==> src/rtl/program_loader.sv <==
// program_loader: packs a byte stream into 16-bit words, writes them to imem, then starts the cpu
module program_loader #(
  parameter int MAX_WORDS = 128,
  parameter int ADDR_W    = 16
) (
  input  logic              clk,
  input  logic              rst,
  input  logic              go,
  input  logic [7:0]        in_data,
  input  logic              in_valid,
  output logic              in_ready,
  output logic              imem_we,
  output logic [ADDR_W-1:0] imem_addr,
  output logic [15:0]       imem_wdata,
  output logic              cpu_start,
  input  logic              cpu_done,
  output logic              busy,
  output logic              done,
  output logic              error
);
  localparam int IW = $clog2(MAX_WORDS);
  typedef enum logic [3:0] {IDLE, HDR_HI, HDR_LO, DAT_HI, DAT_LO, START, RUN, DONE, ERR} state_t;
  state_t            state_q, state_d;
  logic [7:0]        hi_q, hi_d;
  logic [15:0]       n_q, n_d;
  logic [IW-1:0]     idx_q, idx_d;
  logic              we_q, we_d;
  logic [ADDR_W-1:0] addr_q, addr_d;
  logic [15:0]       wdata_q, wdata_d;
  logic              start_q, start_d;
  logic              xfer;
  logic [15:0]       hdr;
  assign in_ready   = state_q inside {HDR_HI, HDR_LO, DAT_HI, DAT_LO};
  assign busy       = !(state_q inside {IDLE, DONE, ERR});
  assign done       = state_q == DONE;
  assign error      = state_q == ERR;
  assign imem_we    = we_q;
  assign imem_addr  = addr_q;
  assign imem_wdata = wdata_q;
  assign cpu_start  = start_q;
  assign xfer       = in_valid & in_ready;
  assign hdr        = {hi_q, in_data};
  // State register and write/start strobes; reset aborts everything at once
  always_ff @(posedge clk or posedge rst) begin
    if (rst) begin
      state_q <= IDLE;
      hi_q    <= '0;
      n_q     <= '0;
      idx_q   <= '0;
      we_q    <= 1'b0;
      addr_q  <= '0;
      wdata_q <= '0;
      start_q <= 1'b0;
    end else begin
      state_q <= state_d;
      hi_q    <= hi_d;
      n_q     <= n_d;
      idx_q   <= idx_d;
      we_q    <= we_d;
      addr_q  <= addr_d;
      wdata_q <= wdata_d;
      start_q <= start_d;
    end
  end
  // Next state: header check, byte pairing, one-cycle-late write and start pulse
  always_comb begin
    state_d = state_q;
    hi_d    = hi_q;
    n_d     = n_q;
    idx_d   = idx_q;
    we_d    = 1'b0;
    addr_d  = addr_q;
    wdata_d = wdata_q;
    start_d = state_q == START;
    case (state_q)
      IDLE, DONE, ERR: state_d = go ? HDR_HI : state_q;
      HDR_HI, DAT_HI: if (xfer) begin
        hi_d    = in_data;
        state_d = state_q == HDR_HI ? HDR_LO : DAT_LO;
      end
      HDR_LO: if (xfer) begin
        n_d     = hdr;
        idx_d   = '0;
        state_d = (hdr == 16'd0 || hdr > 16'(MAX_WORDS)) ? ERR : DAT_HI;
      end
      DAT_LO: if (xfer) begin
        we_d    = 1'b1;
        addr_d  = ADDR_W'({idx_q, 1'b0});
        wdata_d = hdr;
        if (16'(idx_q) + 16'd1 == n_q) state_d = START;
        else begin
          idx_d   = idx_q + IW'(1);
          state_d = DAT_HI;
        end
      end
      START:   state_d = RUN;
      RUN:     state_d = cpu_done ? DONE : RUN;
      default: state_d = IDLE;
    endcase
  end
endmodule

==> config.mk <==
export PLATFORM = ihp-sg13g2
export DESIGN_NAME = program_loader
export DESIGN_NICKNAME = d
export VERILOG_FILES = /design/src/rtl/program_loader.sv
export SDC_FILE = /design/constraint.sdc
export NUM_CORES = 1
export LEC_CHECK = 0
export ABC_CLOCK_PERIOD_IN_PS = 1500
export BUFFER_PORTS_ARGS = -buffer_cell sg13g2_buf_4
export CAP_MARGIN = 25
export CORE_MARGIN = 25
export CORE_UTILIZATION = 45
export DETAILED_ROUTE_END_ITERATION = 16
export HOLD_SLACK_MARGIN = 0.05
export PLACE_DENSITY = 0.7
export SLEW_MARGIN = 20
export SYNTH_ARGS = -nofsm -noshare
export SYNTH_HDL_FRONTEND = slang
export SYNTH_SLANG_ARGS = --single-unit
==> constraint.sdc <==
create_clock -name clk -period 1.5 [get_ports clk]
set_clock_uncertainty 0.15 [all_clocks]
set_input_delay 0 -clock clk [delete_from_list [all_inputs] [get_ports clk]]
set_output_delay 0 -clock clk [all_outputs]
set_load 0.03 [all_outputs]
# == Word-level counts from Yosys, hierarchy flattened ==
# Index checks and enable logic that the tools add are counted.
# totals
reg_bits,60
input_bits,13
wordCells,55
# classes
n_lt_le_gt_ge,1
mux,15
add_sub_neg,2
n_bitwise,1
reduce_logical,14
eq_ne,14
# ops
op,n
one-hot mux 4 bit (6 select lines),1
two-way mux 7 bit,3
two-way mux 4 bit,5
equality test 4 x 3 -> 1 bit (second input constant),4
equality test 8 x 16 -> 1 bit,1
greater-than comparator 16 x 8 -> 1 bit (second input constant),1
logical NOT 16 bit,1
one-hot mux 7 bit (2 select lines),1
inequality test 2 bit (second input constant),5
adder 7 x 1 -> 8 bit (second input constant),1
equality test 4 x 2 -> 1 bit (second input constant),2
AND reduction 4 bit,2
adder 7 x 1 -> 7 bit (second input constant),1
two-way mux 3 bit,2
AND reduction 2 bit,3
equality test 4 x 1 -> 1 bit (second input constant),1
equality test 4 bit (second input constant),1
logical NOT 4 bit,1
nonzero test 4 bit,1
two-way mux 1 bit,3
nonzero test 3 bit,1
OR reduction 3 bit,1
nonzero test 2 bit,1
OR reduction 2 bit,1
3 further kinds,3

# == Logic depth before layout (Yosys ltp) ==
# Gate-level depths: netlist of run 1.
# logic_depth
depth_word,5
depth_mapped,9
ltp_nobuf,7

# == Worst setup path after synthesis of run 1 ==
# Ideal clock, no wire load.
# synth_path
path_type,register -> register
from,register state_q[3]
to,register state_q[2]
path_stages_with_launch,10
t_arrival_ns,1.390
setup_ns,0.122
period_less_slack_ns,1.662
path_slack_ns,-0.162
n_path_buf,2
required_ns,1.228
cell_sequence,dfrbpq_1 > buf_1 > nand2b_1 > nor2_1 > nor2_1 > o21ai_1 > buf_1 > o21ai_1 > a22oi_1 > nand2_1
# synth_between
word_cells_on_any_way,21
cone_classes,eq/ne: 12; mux: 3; bitwise: 1; reduce/logical: 5
# synth_rtl
item,line_no,text
"start, declared",23,"state_t state_q, state_d;"
"start signal, assigned",55,state_q <= state_d;
equality test 4 x 3 -> 1 bit (*),n/a,
named net done,18,"output logic done,"
OR reduction 3 bit (*),75,case (state_q)
inequality test 2 bit (no line),n/a,
AND reduction 4 bit (no line),n/a,
# Mark *: on every way through the listed nets, which the timed path passes. The rest lies on a longest branch. The select of a mux whose other input is x is not followed.
# A chain may end at the register's enable or synchronous reset.

# == Worst setup path in the final report of run 1 ==
# layout_path
from,register idx_q[1]
to,register state_q[1]
# layout_between
elab_chain_cells,5
# layout_lines
item,line_no,text
"start, declared",26,"logic [IW-1:0] idx_q, idx_d;"
"start signal, assigned",58,idx_q <= idx_d;
adder 7 x 1 -> 8 bit,90,if (16'(idx_q) + 16'd1 == n_q) state_d = START;
equality test 8 x 16 -> 1 bit,90,
two-way mux 3 bit,90,
two-way mux 4 bit,86,DAT_LO: if (xfer) begin
one-hot mux 4 bit (6 select lines),75,
# No other way between the ends. The select of a mux whose other input is x is not followed.

==> run_results.csv, run 1 <==
group,metric,value,unit
power,ir_drop,8170,uV
yosys,synthTopCellsByCount,"60 x dfrbpq_1, 46 x mux2_1, 31 x o21ai_1, 20 x nand2_1, 18 x buf_1",
yosys,syn_inst,268,
cts,cts_tree,"built",
detailed_routing,routed_wirelength,10.2,mm
detailed_routing,wl_metal3,4.58,mm
die,die_h,159,um
yosys,yosysMostFrequentCell,"dfrbpq_1",
detailed_routing,wl_per_cell,26.6,um
final_layout,nets,396,
worst_setup_path,endpoint_kind,"flip-flop",
die,dieArea,0.0252,mm2
timing,drv_slew,0,
yosys,yosysTopAreaCellShare,55.3,%
global_route,antenna_found_initial,0,
placed_design,gp_congestion,0.499,
cts,clockBufferDepth,2,
die,die_w,159,um
worst_setup_path,crit_fanout,5,
run,maxCapViolations,0,
worst_hold_path,min_from,"in_data[0]",
die,core_area,0.0114,mm2
die,ios,51,
yosys,ys_types,30,
die,initial_core_util,46.5,%
global_route,grt_overflow,0,
yosys,avgSynthCellArea,19.8,um2
timing,setup_viol,4,
final_layout,synthToLayoutAreaGrowth,30.3,%
power,power.total,0.00656,W
detailed_routing,firstDrtPassIters,4,
cts,root_buffer,"buf_4",
detailed_routing,drt-metal2-wl,5.45,mm
die,std_cell_rows,28,
detailed_routing,drt_iter0_markers,176,
cts,numCtsBuffers,17,
final_layout,drive_gt1_share,23.9,%
timing,setup_ws,-0.0192,ns
yosys,synth.top_cells.by_area,"dfrbpq_1 55%, mux2_1 16%, o21ai_1 5.3%",
placed_design,place_hpwl,7.64,mm
cts,cts.clk_slew.worst_paths,0.03,ns
worst_setup_path,start_kind,"flip-flop",
detailed_routing,drcViolationCount,0,
worst_setup_path,crit_required,1.57,ns
yosys,muxShareOfSynthArea,15.7,%
cts,cts_sinks,60,
final_layout,diodes,0,
timing,hold_viol,0,
timing,max_freq,658,MHz
final_layout,fillCellCount,579,
detailed_routing,ant_nets,0,
placed_design,pre_cts_ws,-0.133,ns
cts,htreeDepth,4,
worst_hold_path,hold_path_class,"input pin to flip-flop",
timing,hold_ws,0.106,ns
placed_design,portBuffers,41,
worst_setup_path,timing_worst_setup_path_type,"flip-flop to flip-flop",
cts,clock_latency,0.33,ns
timing,rsz0062_at_grt,"yes",
timing,worst_pin_slew,0.251,ns
yosys,synthesis.area,0.00532,mm2
yosys,yosys.area_share.simple,14.5,%
detailed_routing,vias,2303,
global_route,grt_start_max_net_pins,17,
detailed_routing,via_per_inst,5.98,
yosys,synth-seq-cells,60,
worst_setup_path,cp_data_arrival_time,1.59,ns
global_route,grt_pass1_wl,16.2,mm
timing,relSlewSlack,90.0,%
worst_setup_path,r2r-start,"idx_q[1]",
timing,fanout_violations,1,
run_status,status,"finished, violations left",
yosys,yosysWarnings,1,
detailed_routing,dr_wl_metal4,212,um
timing,post-route-min-period,1.52,ns
run_status,violations,"max-fanout violations, negative setup slack",
yosys,synth_xor_area_share,1.91,%
power,powerDensity,947,mW/mm2
power,leakage,338,nW
yosys,synth-compound-area-share,7.13,%
die,taps,0,
yosys,ys_seq_area_share,55.3,%
global_route,grt_usage,5.69,%
worst_setup_path,crit_start,"idx_q[1]",
yosys,synth_comb_area_leader,"multiplexers",
yosys,yosys.area.top_type,"dfrbpq_1",
global_route,grt_pass1_vias,2389,
yosys,ys.flop_type,"dfrbpq_1",
timing,layout_worst_path_cycle_share,101,%
[worst max-delay path, cell delays in order, from the launching register on]
cell      delay [ns]
dfrbpq_2        0.20
buf_8           0.08
buf_8           0.07
and2_1          0.10
nand2_2         0.06
o21ai_1         0.11
o21ai_1         0.11
buf_1           0.10
nor3_2          0.16
buf_2           0.14
nand3b_1        0.08
nand2_1         0.05
[final cells by class]
type,count,area (um2),share of cell area [%]
Sequential cell,60,2950,42.6
Clock inverter,4,21.8,0.314
Timing Repair Buffer,111,1300,18.8
Inverter,10,54.4,0.786
Clock buffer,17,392,5.66
Multi-Input combinational cell,174,2140,30.9
Tie cell,9,65.3,0.943
[report_power, final]
group          switching, W  internal (W)
combinational      0.000917      0.000999
sequential         0.000335       0.00304
clock              0.000461      0.000810
[cells in the final DEF (no fill, tap or decap), types with 6 or more instances in the layout]
cell type / count
buf_1: 43
buf_2: 8
buf_4: 46
buf_8: 19
dfrbpq_1: 54
dfrbpq_2: 6
dlygate4sd3_1: 12
inv_1: 14
mux2_1: 46
nand2_1: 19
nand2b_1: 7
nor2_1: 9
nor3_1: 7
nor4_1: 7
o21ai_1: 31
tielo: 9
[per-layer routing]
layer / track usage, % / vias up / part of all wire, %
Metal1: - / 1210 / -
Metal2: 14.0 / 1049 / 53
Metal3: 9.26 / 44 / 45
Metal4: 0 / 0 / 2.1
Metal5: 0 / - / 0
[registers in the layout, indices dropped and copies added (netlist names)]
register	count
n_q	16
imem_wdata	16
idx_q	7
imem_we	1
state_q	4
imem_addr	7
hi_q	8
cpu_start	1
[final timing paths]
check                           slack, ns  cells past startpoint              to
worst max-delay path                -0.02                     11      state_q[1]
worst min-delay path                 0.11                      3         hi_q[0]
worst max register to register      -0.02                     11      state_q[1]
worst min register to register       0.14                      2    imem_addr[5]
max in group asynchronous            0.52                      5  imem_wdata[10]
min in group asynchronous            0.25                      3      state_q[0]
[metrics by stage]
step	instance area, um2	std cells	util (%)	setup TNS [ns]
after floorplan	5390	276	-	-0.0778
after global placement	6130	339	53.7	-0.280
after detailed placement	6130	339	53.7	-0.791
after CTS	6830	380	59.8	-0.0518
after global routing	6930	385	60.6	-1.37
final	6930	385	60.6	-0.0507
[logic make-up after synthesis]
family                 Yosys count
buffers and inverters           33
multiplexers                    46
flip-flops                      60
AND/OR/NAND/NOR                 81
AO/OA/AOI/OAI                   40
other                            1
XOR/XNOR                         7
[repair_timing]
item / CTS / global route
resized for setup: 9 / 10
setup buffers: 8 / 6
hold buffers: 12 / 0
endpoints found under the setup margin: 15 / 30
endpoints found under the hold margin: 55 / 0
pin swaps: 8 / 8
(Power assumes the default switching activity.)
==> inputs of run 2 (changes only) <==
--- a/config.mk
+++ b/config.mk
@@ -5,14 +5,14 @@
 export SDC_FILE = /design/constraint.sdc
 export NUM_CORES = 1
 export LEC_CHECK = 0
-export ABC_CLOCK_PERIOD_IN_PS = 1500
+export ABC_CLOCK_PERIOD_IN_PS = 1900
 export BUFFER_PORTS_ARGS = -buffer_cell sg13g2_buf_4
 export CAP_MARGIN = 25
 export CORE_MARGIN = 25
 export CORE_UTILIZATION = 45
 export DETAILED_ROUTE_END_ITERATION = 16
 export HOLD_SLACK_MARGIN = 0.05
-export PLACE_DENSITY = 0.7
+export PLACE_DENSITY = 0.67
 export SLEW_MARGIN = 20
 export SYNTH_ARGS = -nofsm -noshare
 export SYNTH_HDL_FRONTEND = slang
==> constraint.sdc (replaced) <==
create_clock -name clk -period 1.9 [get_ports clk]
set_clock_uncertainty 0.15 [all_clocks]
set_input_delay 0 -clock clk [delete_from_list [all_inputs] [get_ports clk]]
set_output_delay 0 -clock clk [all_outputs]
set_load 0.03 [all_outputs]
==> run_results.csv, run 2 (synthesized netlist as in run 1, its figures left out) <==
group,metric,value,unit
run_status,status,"finished, violations left",
run_status,violations,"max-fanout violations",
power,leakage,350,nW
detailed_routing,firstDrtPassIters,4,
detailed_routing,ant_nets,0,
timing,max_freq,577,MHz
cts,root_buffer,"buf_4",
die,die_w,159,um
power,switching_power,0.00131,W
placed_design,pre_cts_ws,0.0658,ns
cts,cts_resized,0,
cts,clockBufferDepth,2,
worst_setup_path,crit_fanout,7,
worst_setup_path,timing_worst_setup_path_type,"flip-flop to flip-flop",
detailed_routing,via_per_inst,6.22,
power,clock_power_share,19.5,%
timing,fin_setup_tns,0,ns
timing,rsz0062_at_grt,"no",
final_layout,drive_gt1_share,17.8,%
die,std_cell_rows,28,
timing,hold_viol,0,
power,p_int,0.00378,W
global_route,antenna_found_initial,0,
cts,cts.clk_slew.worst_paths,0.03,ns
timing,post-route-min-period,1.73,ns
die,die_h,159,um
placed_design,place_hpwl,7.39,mm
die,ios,51,
placed_design,postPlaceCellArea,0.00593,mm2
final_layout,design_area,0.00661,mm2
worst_setup_path,critical-path-max-stage-delay,0.27,ns
power,p_comb_share,28.4,%
final_layout,layout_common_cells,"60 x dfrbpq_1, 46 x mux2_1, 43 x buf_4",
final_layout,nets,370,
cts,cts_tree,"built",
worst_hold_path,hold_path_class,"input pin to flip-flop",
cts,clock_latency,0.33,ns
power,ir_drop,8360,uV
cts,cts_sinks,60,
worst_setup_path,crit_required,1.96,ns
die,taps,0,
worst_setup_path,endpoint_kind,"flip-flop",
timing,worst_pin_slew,0.278,ns
cts,htreeDepth,4,
placed_design,gp_congestion,0.504,
die,initial_core_util,46.5,%
timing,fanout_violations,1,
final_layout,finish.utilization,57.8,%
global_route,grt_usage,5.51,%
global_route,grt_start_max_net_pins,17,
worst_setup_path,cp_num_buf_inv,1,
die,core_area,0.0114,mm2
worst_setup_path,cp_data_arrival_time,1.79,ns
detailed_routing,drcViolationCount,0,
power,p_seq_share,52.1,%
timing,setup_ws,0.168,ns
cts,numCtsBuffers,17,
detailed_routing,vias,2232,
placed_design,portBuffers,41,
worst_setup_path,crit_slowest_cell,"nor3_2",
worst_setup_path,path_cells,"buf_1 > xnor2_1 > xnor2_1 > o21ai_1 > nand4_1 > nor3_2 > nand2b_1 > o21ai_1",
timing,relSlewSlack,88.9,%
global_route,grt_pass1_vias,2303,
global_route,grt_pass1_wl,15.7,mm
worst_setup_path,start_kind,"flip-flop",
worst_setup_path,crit_family,"simple AND/OR/NAND/NOR gates",
run,maxCapViolations,0,
detailed_routing,routed_wirelength,9.93,mm
timing,drv_slew,0,
final_layout,diodes,0,
timing,setup_viol,0,
final_layout,synthToLayoutAreaGrowth,24.4,%
global_route,grt_overflow,0,
power,power.total,0.00509,W
timing,layout_worst_path_cycle_share,91.1,%
die,dieArea,0.0252,mm2
power,sw_frac_of_total,25.8,%
final_layout,final_common_cell,"dfrbpq_1",
power,powerDensity,770,mW/mm2
detailed_routing,drt_iter0_markers,167,
detailed_routing,wl_per_cell,27.6,um
[run 2: cell count changes in the layout (fill, tap and decap cells not counted), moves of 3 or more]
cell,previous run,this run
buf_1,43,28
buf_2,8,1
nor2_2,3,0
dfrbpq_2,6,0
buf_8,19,16
buf_4,46,43
dfrbpq_1,54,60
nor2_1,9,12
[run 2: through the flow]
stage | std cells | hold slack, ns
after CTS | 355 | 0.0972
after global placement | 320 | 0.0594
after detailed placement | 320 | 0.0616
final | 359 | 0.105
after global routing | 359 | 0.0881
after floorplan | 276 | -0.0208
[run 2: worst register-to-register path: cells and delay by family (launching register included)]
kind                   cells  stage delay (ns)
AND/OR/NAND/NOR            3             0.65
flip-flops                 1             0.24
XOR/XNOR                   2             0.24
AO/OA/AOI/OAI              2             0.19
buffers and inverters      1             0.14
[run 2: per-layer routing]
| metal | vias to the layer above | routed length, um | global-route usage [%] |
|---|---|---|---|
| Metal1 | 1161 | - | - |
| Metal2 | 1010 | 5160 | 13.9 |
| Metal3 | 61 | 4460 | 8.66 |
| Metal4 | 0 | 309 | 0.0702 |
| Metal5 | - | 0 | 0 |
[run 2: power by group through the flow]
stage                     Combinational (W)  Sequential [W]  Clock (W)
after floorplan                    0.000853         0.00274          0
after global placement              0.00138         0.00267          0
after detailed placement            0.00139         0.00267          0
after CTS                           0.00145         0.00266    0.00101
after global routing                0.00158         0.00271    0.00106
final                               0.00144         0.00265   0.000993
[run 2: layout make-up]
class	instances	area [um2]
Clock buffer	17	392
Sequential cell	60	2940
Inverter	10	54.4
Tie cell	9	65.3
Fill cell	593	4820
Clock inverter	4	21.8
Timing Repair Buffer	85	1050
Multi-Input combinational cell	174	2090
[run 2: what timing repair did]
action	in CTS	in global routing
hold buffers	14	0
endpoints found under the hold margin	50	0
setup buffers	0	4
endpoints found under the setup margin	0	8
[run 2: final timing paths]
kind / startpoint / endpoint / cells past startpoint / slack [ns]
worst max-delay path: idx_q[2] / idx_q[1] / 8 / 0.17
worst min-delay path: in_data[3] / hi_q[3] / 3 / 0.10
worst max register to register: idx_q[2] / idx_q[1] / 8 / 0.17
worst min register to register: imem_addr[5] / imem_addr[5] / 2 / 0.14
max in group asynchronous: rst / imem_wdata[15] / 5 / 0.82
min in group asynchronous: rst / state_q[1] / 3 / 0.26
==> inputs of run 3 (changes only) <==
--- a/config.mk
+++ b/config.mk
@@ -5,14 +5,14 @@
 export SDC_FILE = /design/constraint.sdc
 export NUM_CORES = 1
 export LEC_CHECK = 0
+export ABC_AREA = 1
 export ABC_CLOCK_PERIOD_IN_PS = 1900
 export BUFFER_PORTS_ARGS = -buffer_cell sg13g2_buf_4
 export CAP_MARGIN = 25
 export CORE_MARGIN = 25
 export CORE_UTILIZATION = 45
 export DETAILED_ROUTE_END_ITERATION = 16
-export HOLD_SLACK_MARGIN = 0.05
-export PLACE_DENSITY = 0.67
+export PLACE_DENSITY = 0.68
 export SLEW_MARGIN = 20
 export SYNTH_ARGS = -nofsm -noshare
 export SYNTH_HDL_FRONTEND = slang
==> run_results.csv, run 3 <==
group,metric,value,unit
timing,fin_setup_tns,0,ns
timing,worst_pin_slew,0.275,ns
worst_setup_path,reg2reg_depth,9,
timing,layout_worst_path_cycle_share,90.0,%
detailed_routing,vias,2344,
die,ios,51,
die,die_w,157,um
yosys,ys_seq_area_share,57.5,%
final_layout,design_area,0.00642,mm2
yosys,synth.top_cells.by_area,"dfrbpq_1 58%, nor2_1 8.7%, nand2_1 8.1%",
yosys,ys_types,24,
yosys,ys.flop_type,"dfrbpq_1",
final_layout,layout_common_cells,"61 x nor2_1, 60 x dfrbpq_1, 57 x nand2_1",
worst_setup_path,ff2ff_setup_slack,0.19,ns
power,leakage,313,nW
detailed_routing,routed_wirelength,9.73,mm
final_layout,fillCellCount,592,
final_layout,final_common_cell,"nor2_1",
cts,root_buffer,"buf_4",
die,initial_core_util,47.2,%
die,taps,0,
worst_setup_path,cp_data_arrival_time,1.78,ns
timing,drv_slew,0,
detailed_routing,drcViolationCount,0,
global_route,grt_pass1_vias,2537,
cts,htreeDepth,4,
worst_setup_path,path_cells,"inv_1 > nor2_1 > nand2_1 > o21ai_1 > nand2_1 > nand2_1 > nor3_1 > dlygate4sd3_1 > a21oi_1",
worst_setup_path,cp.depth,9,
final_layout,fin_cells,422,
yosys,yosys.area.top_type,"dfrbpq_1",
worst_setup_path,timing_worst_setup_path_type,"flip-flop to flip-flop",
timing,relSlewSlack,89.0,%
final_layout,nets,433,
timing,hold_viol,0,
placed_design,portBuffers,41,
run,maxCapViolations,0,
cts,cts_setup_buffers,0,
yosys,avgSynthCellArea,15.4,um2
yosys,syn_inst,332,
worst_setup_path,endpoint_kind,"flip-flop",
detailed_routing,ant_nets,0,
worst_hold_path,hold_path_class,"input pin to flip-flop",
global_route,antenna_found_initial,0,
worst_setup_path,critPathCapture,"state_q[0]",
cts,cts_resized,0,
cts,cts_sinks,60,
detailed_routing,wl_per_cell,23.0,um
die,std_cell_rows,27,
power,ir_drop,6470,uV
power,powerDensity,806,mW/mm2
detailed_routing,drt_iter0_markers,81,
run_status,status,"finished, violations left",
detailed_routing,wl_metal3,4.66,mm
final_layout,regArea,0.00294,mm2
final_layout,diodes,0,
worst_setup_path,crit_top_cell,"nand2_1",
placed_design,postPlaceCellArea,0.00580,mm2
yosys,yosysMostFrequentCell,"nor2_1",
run_status,violations,"max-fanout violations",
global_route,grt_start_max_net_pins,17,
cts,hold_buffers,13,
global_route,grt_pass1_wl,15.4,mm
die,core_area,0.0108,mm2
worst_setup_path,crit_fanout,6,
worst_setup_path,crit_required,1.97,ns
yosys,yosysTopAreaCellShare,57.5,%
timing,rsz0062_at_grt,"no",
final_layout,multi_input_area,0.00180,mm2
yosys,yosysWarnings,1,
timing,hold_ws,0.0675,ns
timing,max_freq,585,MHz
timing,setup_viol,0,
detailed_routing,dr_wl_metal4,50,um
detailed_routing,via_per_inst,5.55,
worst_setup_path,start_kind,"flip-flop",
placed_design,place_hpwl,7.51,mm
placed_design,gp_congestion,0.511,
worst_setup_path,crit_start,"state_q[2]",
cts,cts_tree,"built",
final_layout,synthToLayoutAreaGrowth,25.7,%
detailed_routing,drt-metal2-wl,5.02,mm
cts,clockBufferDepth,2,
cts,numCtsBuffers,17,
die,die_h,157,um
worst_setup_path,critical-path-max-stage-delay,0.38,ns
global_route,grt_overflow,0,
yosys,synthTopCellsByCount,"61 x nor2_1, 60 x dfrbpq_1, 57 x nand2_1, 40 x a21oi_1, 35 x inv_1",
timing,post-route-min-period,1.71,ns
worst_setup_path,crit_family,"simple AND/OR/NAND/NOR gates",
cts,clock_latency,0.34,ns
placed_design,placedCellCount,388,
die,dieArea,0.0245,mm2
worst_setup_path,crit_slowest_cell,"dlygate4sd3_1",
worst_setup_path,r2r-start,"state_q[2]",
final_layout,drive_gt1_share,15.2,%
yosys,synth-seq-cells,60,
timing,fanout_violations,1,
power,power.total,0.00518,W
worst_setup_path,r2r_end,"state_q[0]",
worst_setup_path,cp_num_buf_inv,2,
global_route,grt_usage,5.77,%
yosys,synthesis.area,0.00511,mm2
detailed_routing,highest_layer,"Metal4",
detailed_routing,firstDrtPassIters,4,
cts,cts.clk_slew.worst_paths,0.03,ns
run 3: changes by cell type in the layout (fill, tap and decap cells not counted), moves of 17 or more:
cell	before	now
a21oi_1	4	40
inv_1	14	39
mux2_1	46	0
nand2_1	20	57
nor2_1	12	61
o21ai_1	31	14
run 3: logic make-up after synthesis:
group	share of synthesized area [%]
other	0.142
AND/OR/NAND/NOR	23.6
XOR/XNOR	1.42
buffers and inverters	7.03
AO/OA/AOI/OAI	10.3
flip-flops	57.5
run 3: through the flow:
step	utilization [%]	worst slack, ns
CTS	59.3	0.210
global placement	53.6	0.292
finish	59.3	0.190
floorplan	-	0.289
global route	59.3	0.00885
detailed placement	53.6	0.232
run 3: worst min path at each step:
stage	startpoint	endpoint	slack [ns]	cells after the start
2_1_floorplan	in_data[1]	n_q[1]	-0.05	2
3_3_place_gp	in_data[5]	n_q[5]	0.02	3
3_5_place_dp	in_data[5]	n_q[5]	0.03	3
4_1_cts	in_data[5]	n_q[5]	0.07	4
5_1_grt	in_data[5]	n_q[5]	0.05	4
6_report	in_data[5]	n_q[5]	0.07	4
run 3: layout make-up:
cell class / instances / area share, %
sequential: 60 / 45.7
multi-input combinational: 215 / 28.1
timing repair buffer: 82 / 15.8
clock buffer: 17 / 6.10
inverter: 35 / 2.97
tie: 9 / 1.02
clock inverter: 4 / 0.339
run 3: worst reg2reg max path: cells and delay by family (launching register included):
family / cells / stage delay, ns
AND/OR/NAND/NOR: 5 / 0.60
flip-flops: 1 / 0.21
AO/OA/AOI/OAI: 2 / 0.16
buffers and inverters: 2 / 0.47
run 3: per-layer routing:
layer	up-vias	track usage (%)
Metal1	1273	-
Metal3	18	9.43
Metal5	-	0
Metal2	1053	14.2
Metal4	0	0
run 3: where the power goes:
group / internal (W) / switching (W) / total [W]
clock network: 0.000640 / 0.000351 / 0.000991
registers: 0.00247 / 0.000216 / 0.00268
logic: 0.000628 / 0.000876 / 0.00150
total: 0.00373 / 0.00144 / 0.00518
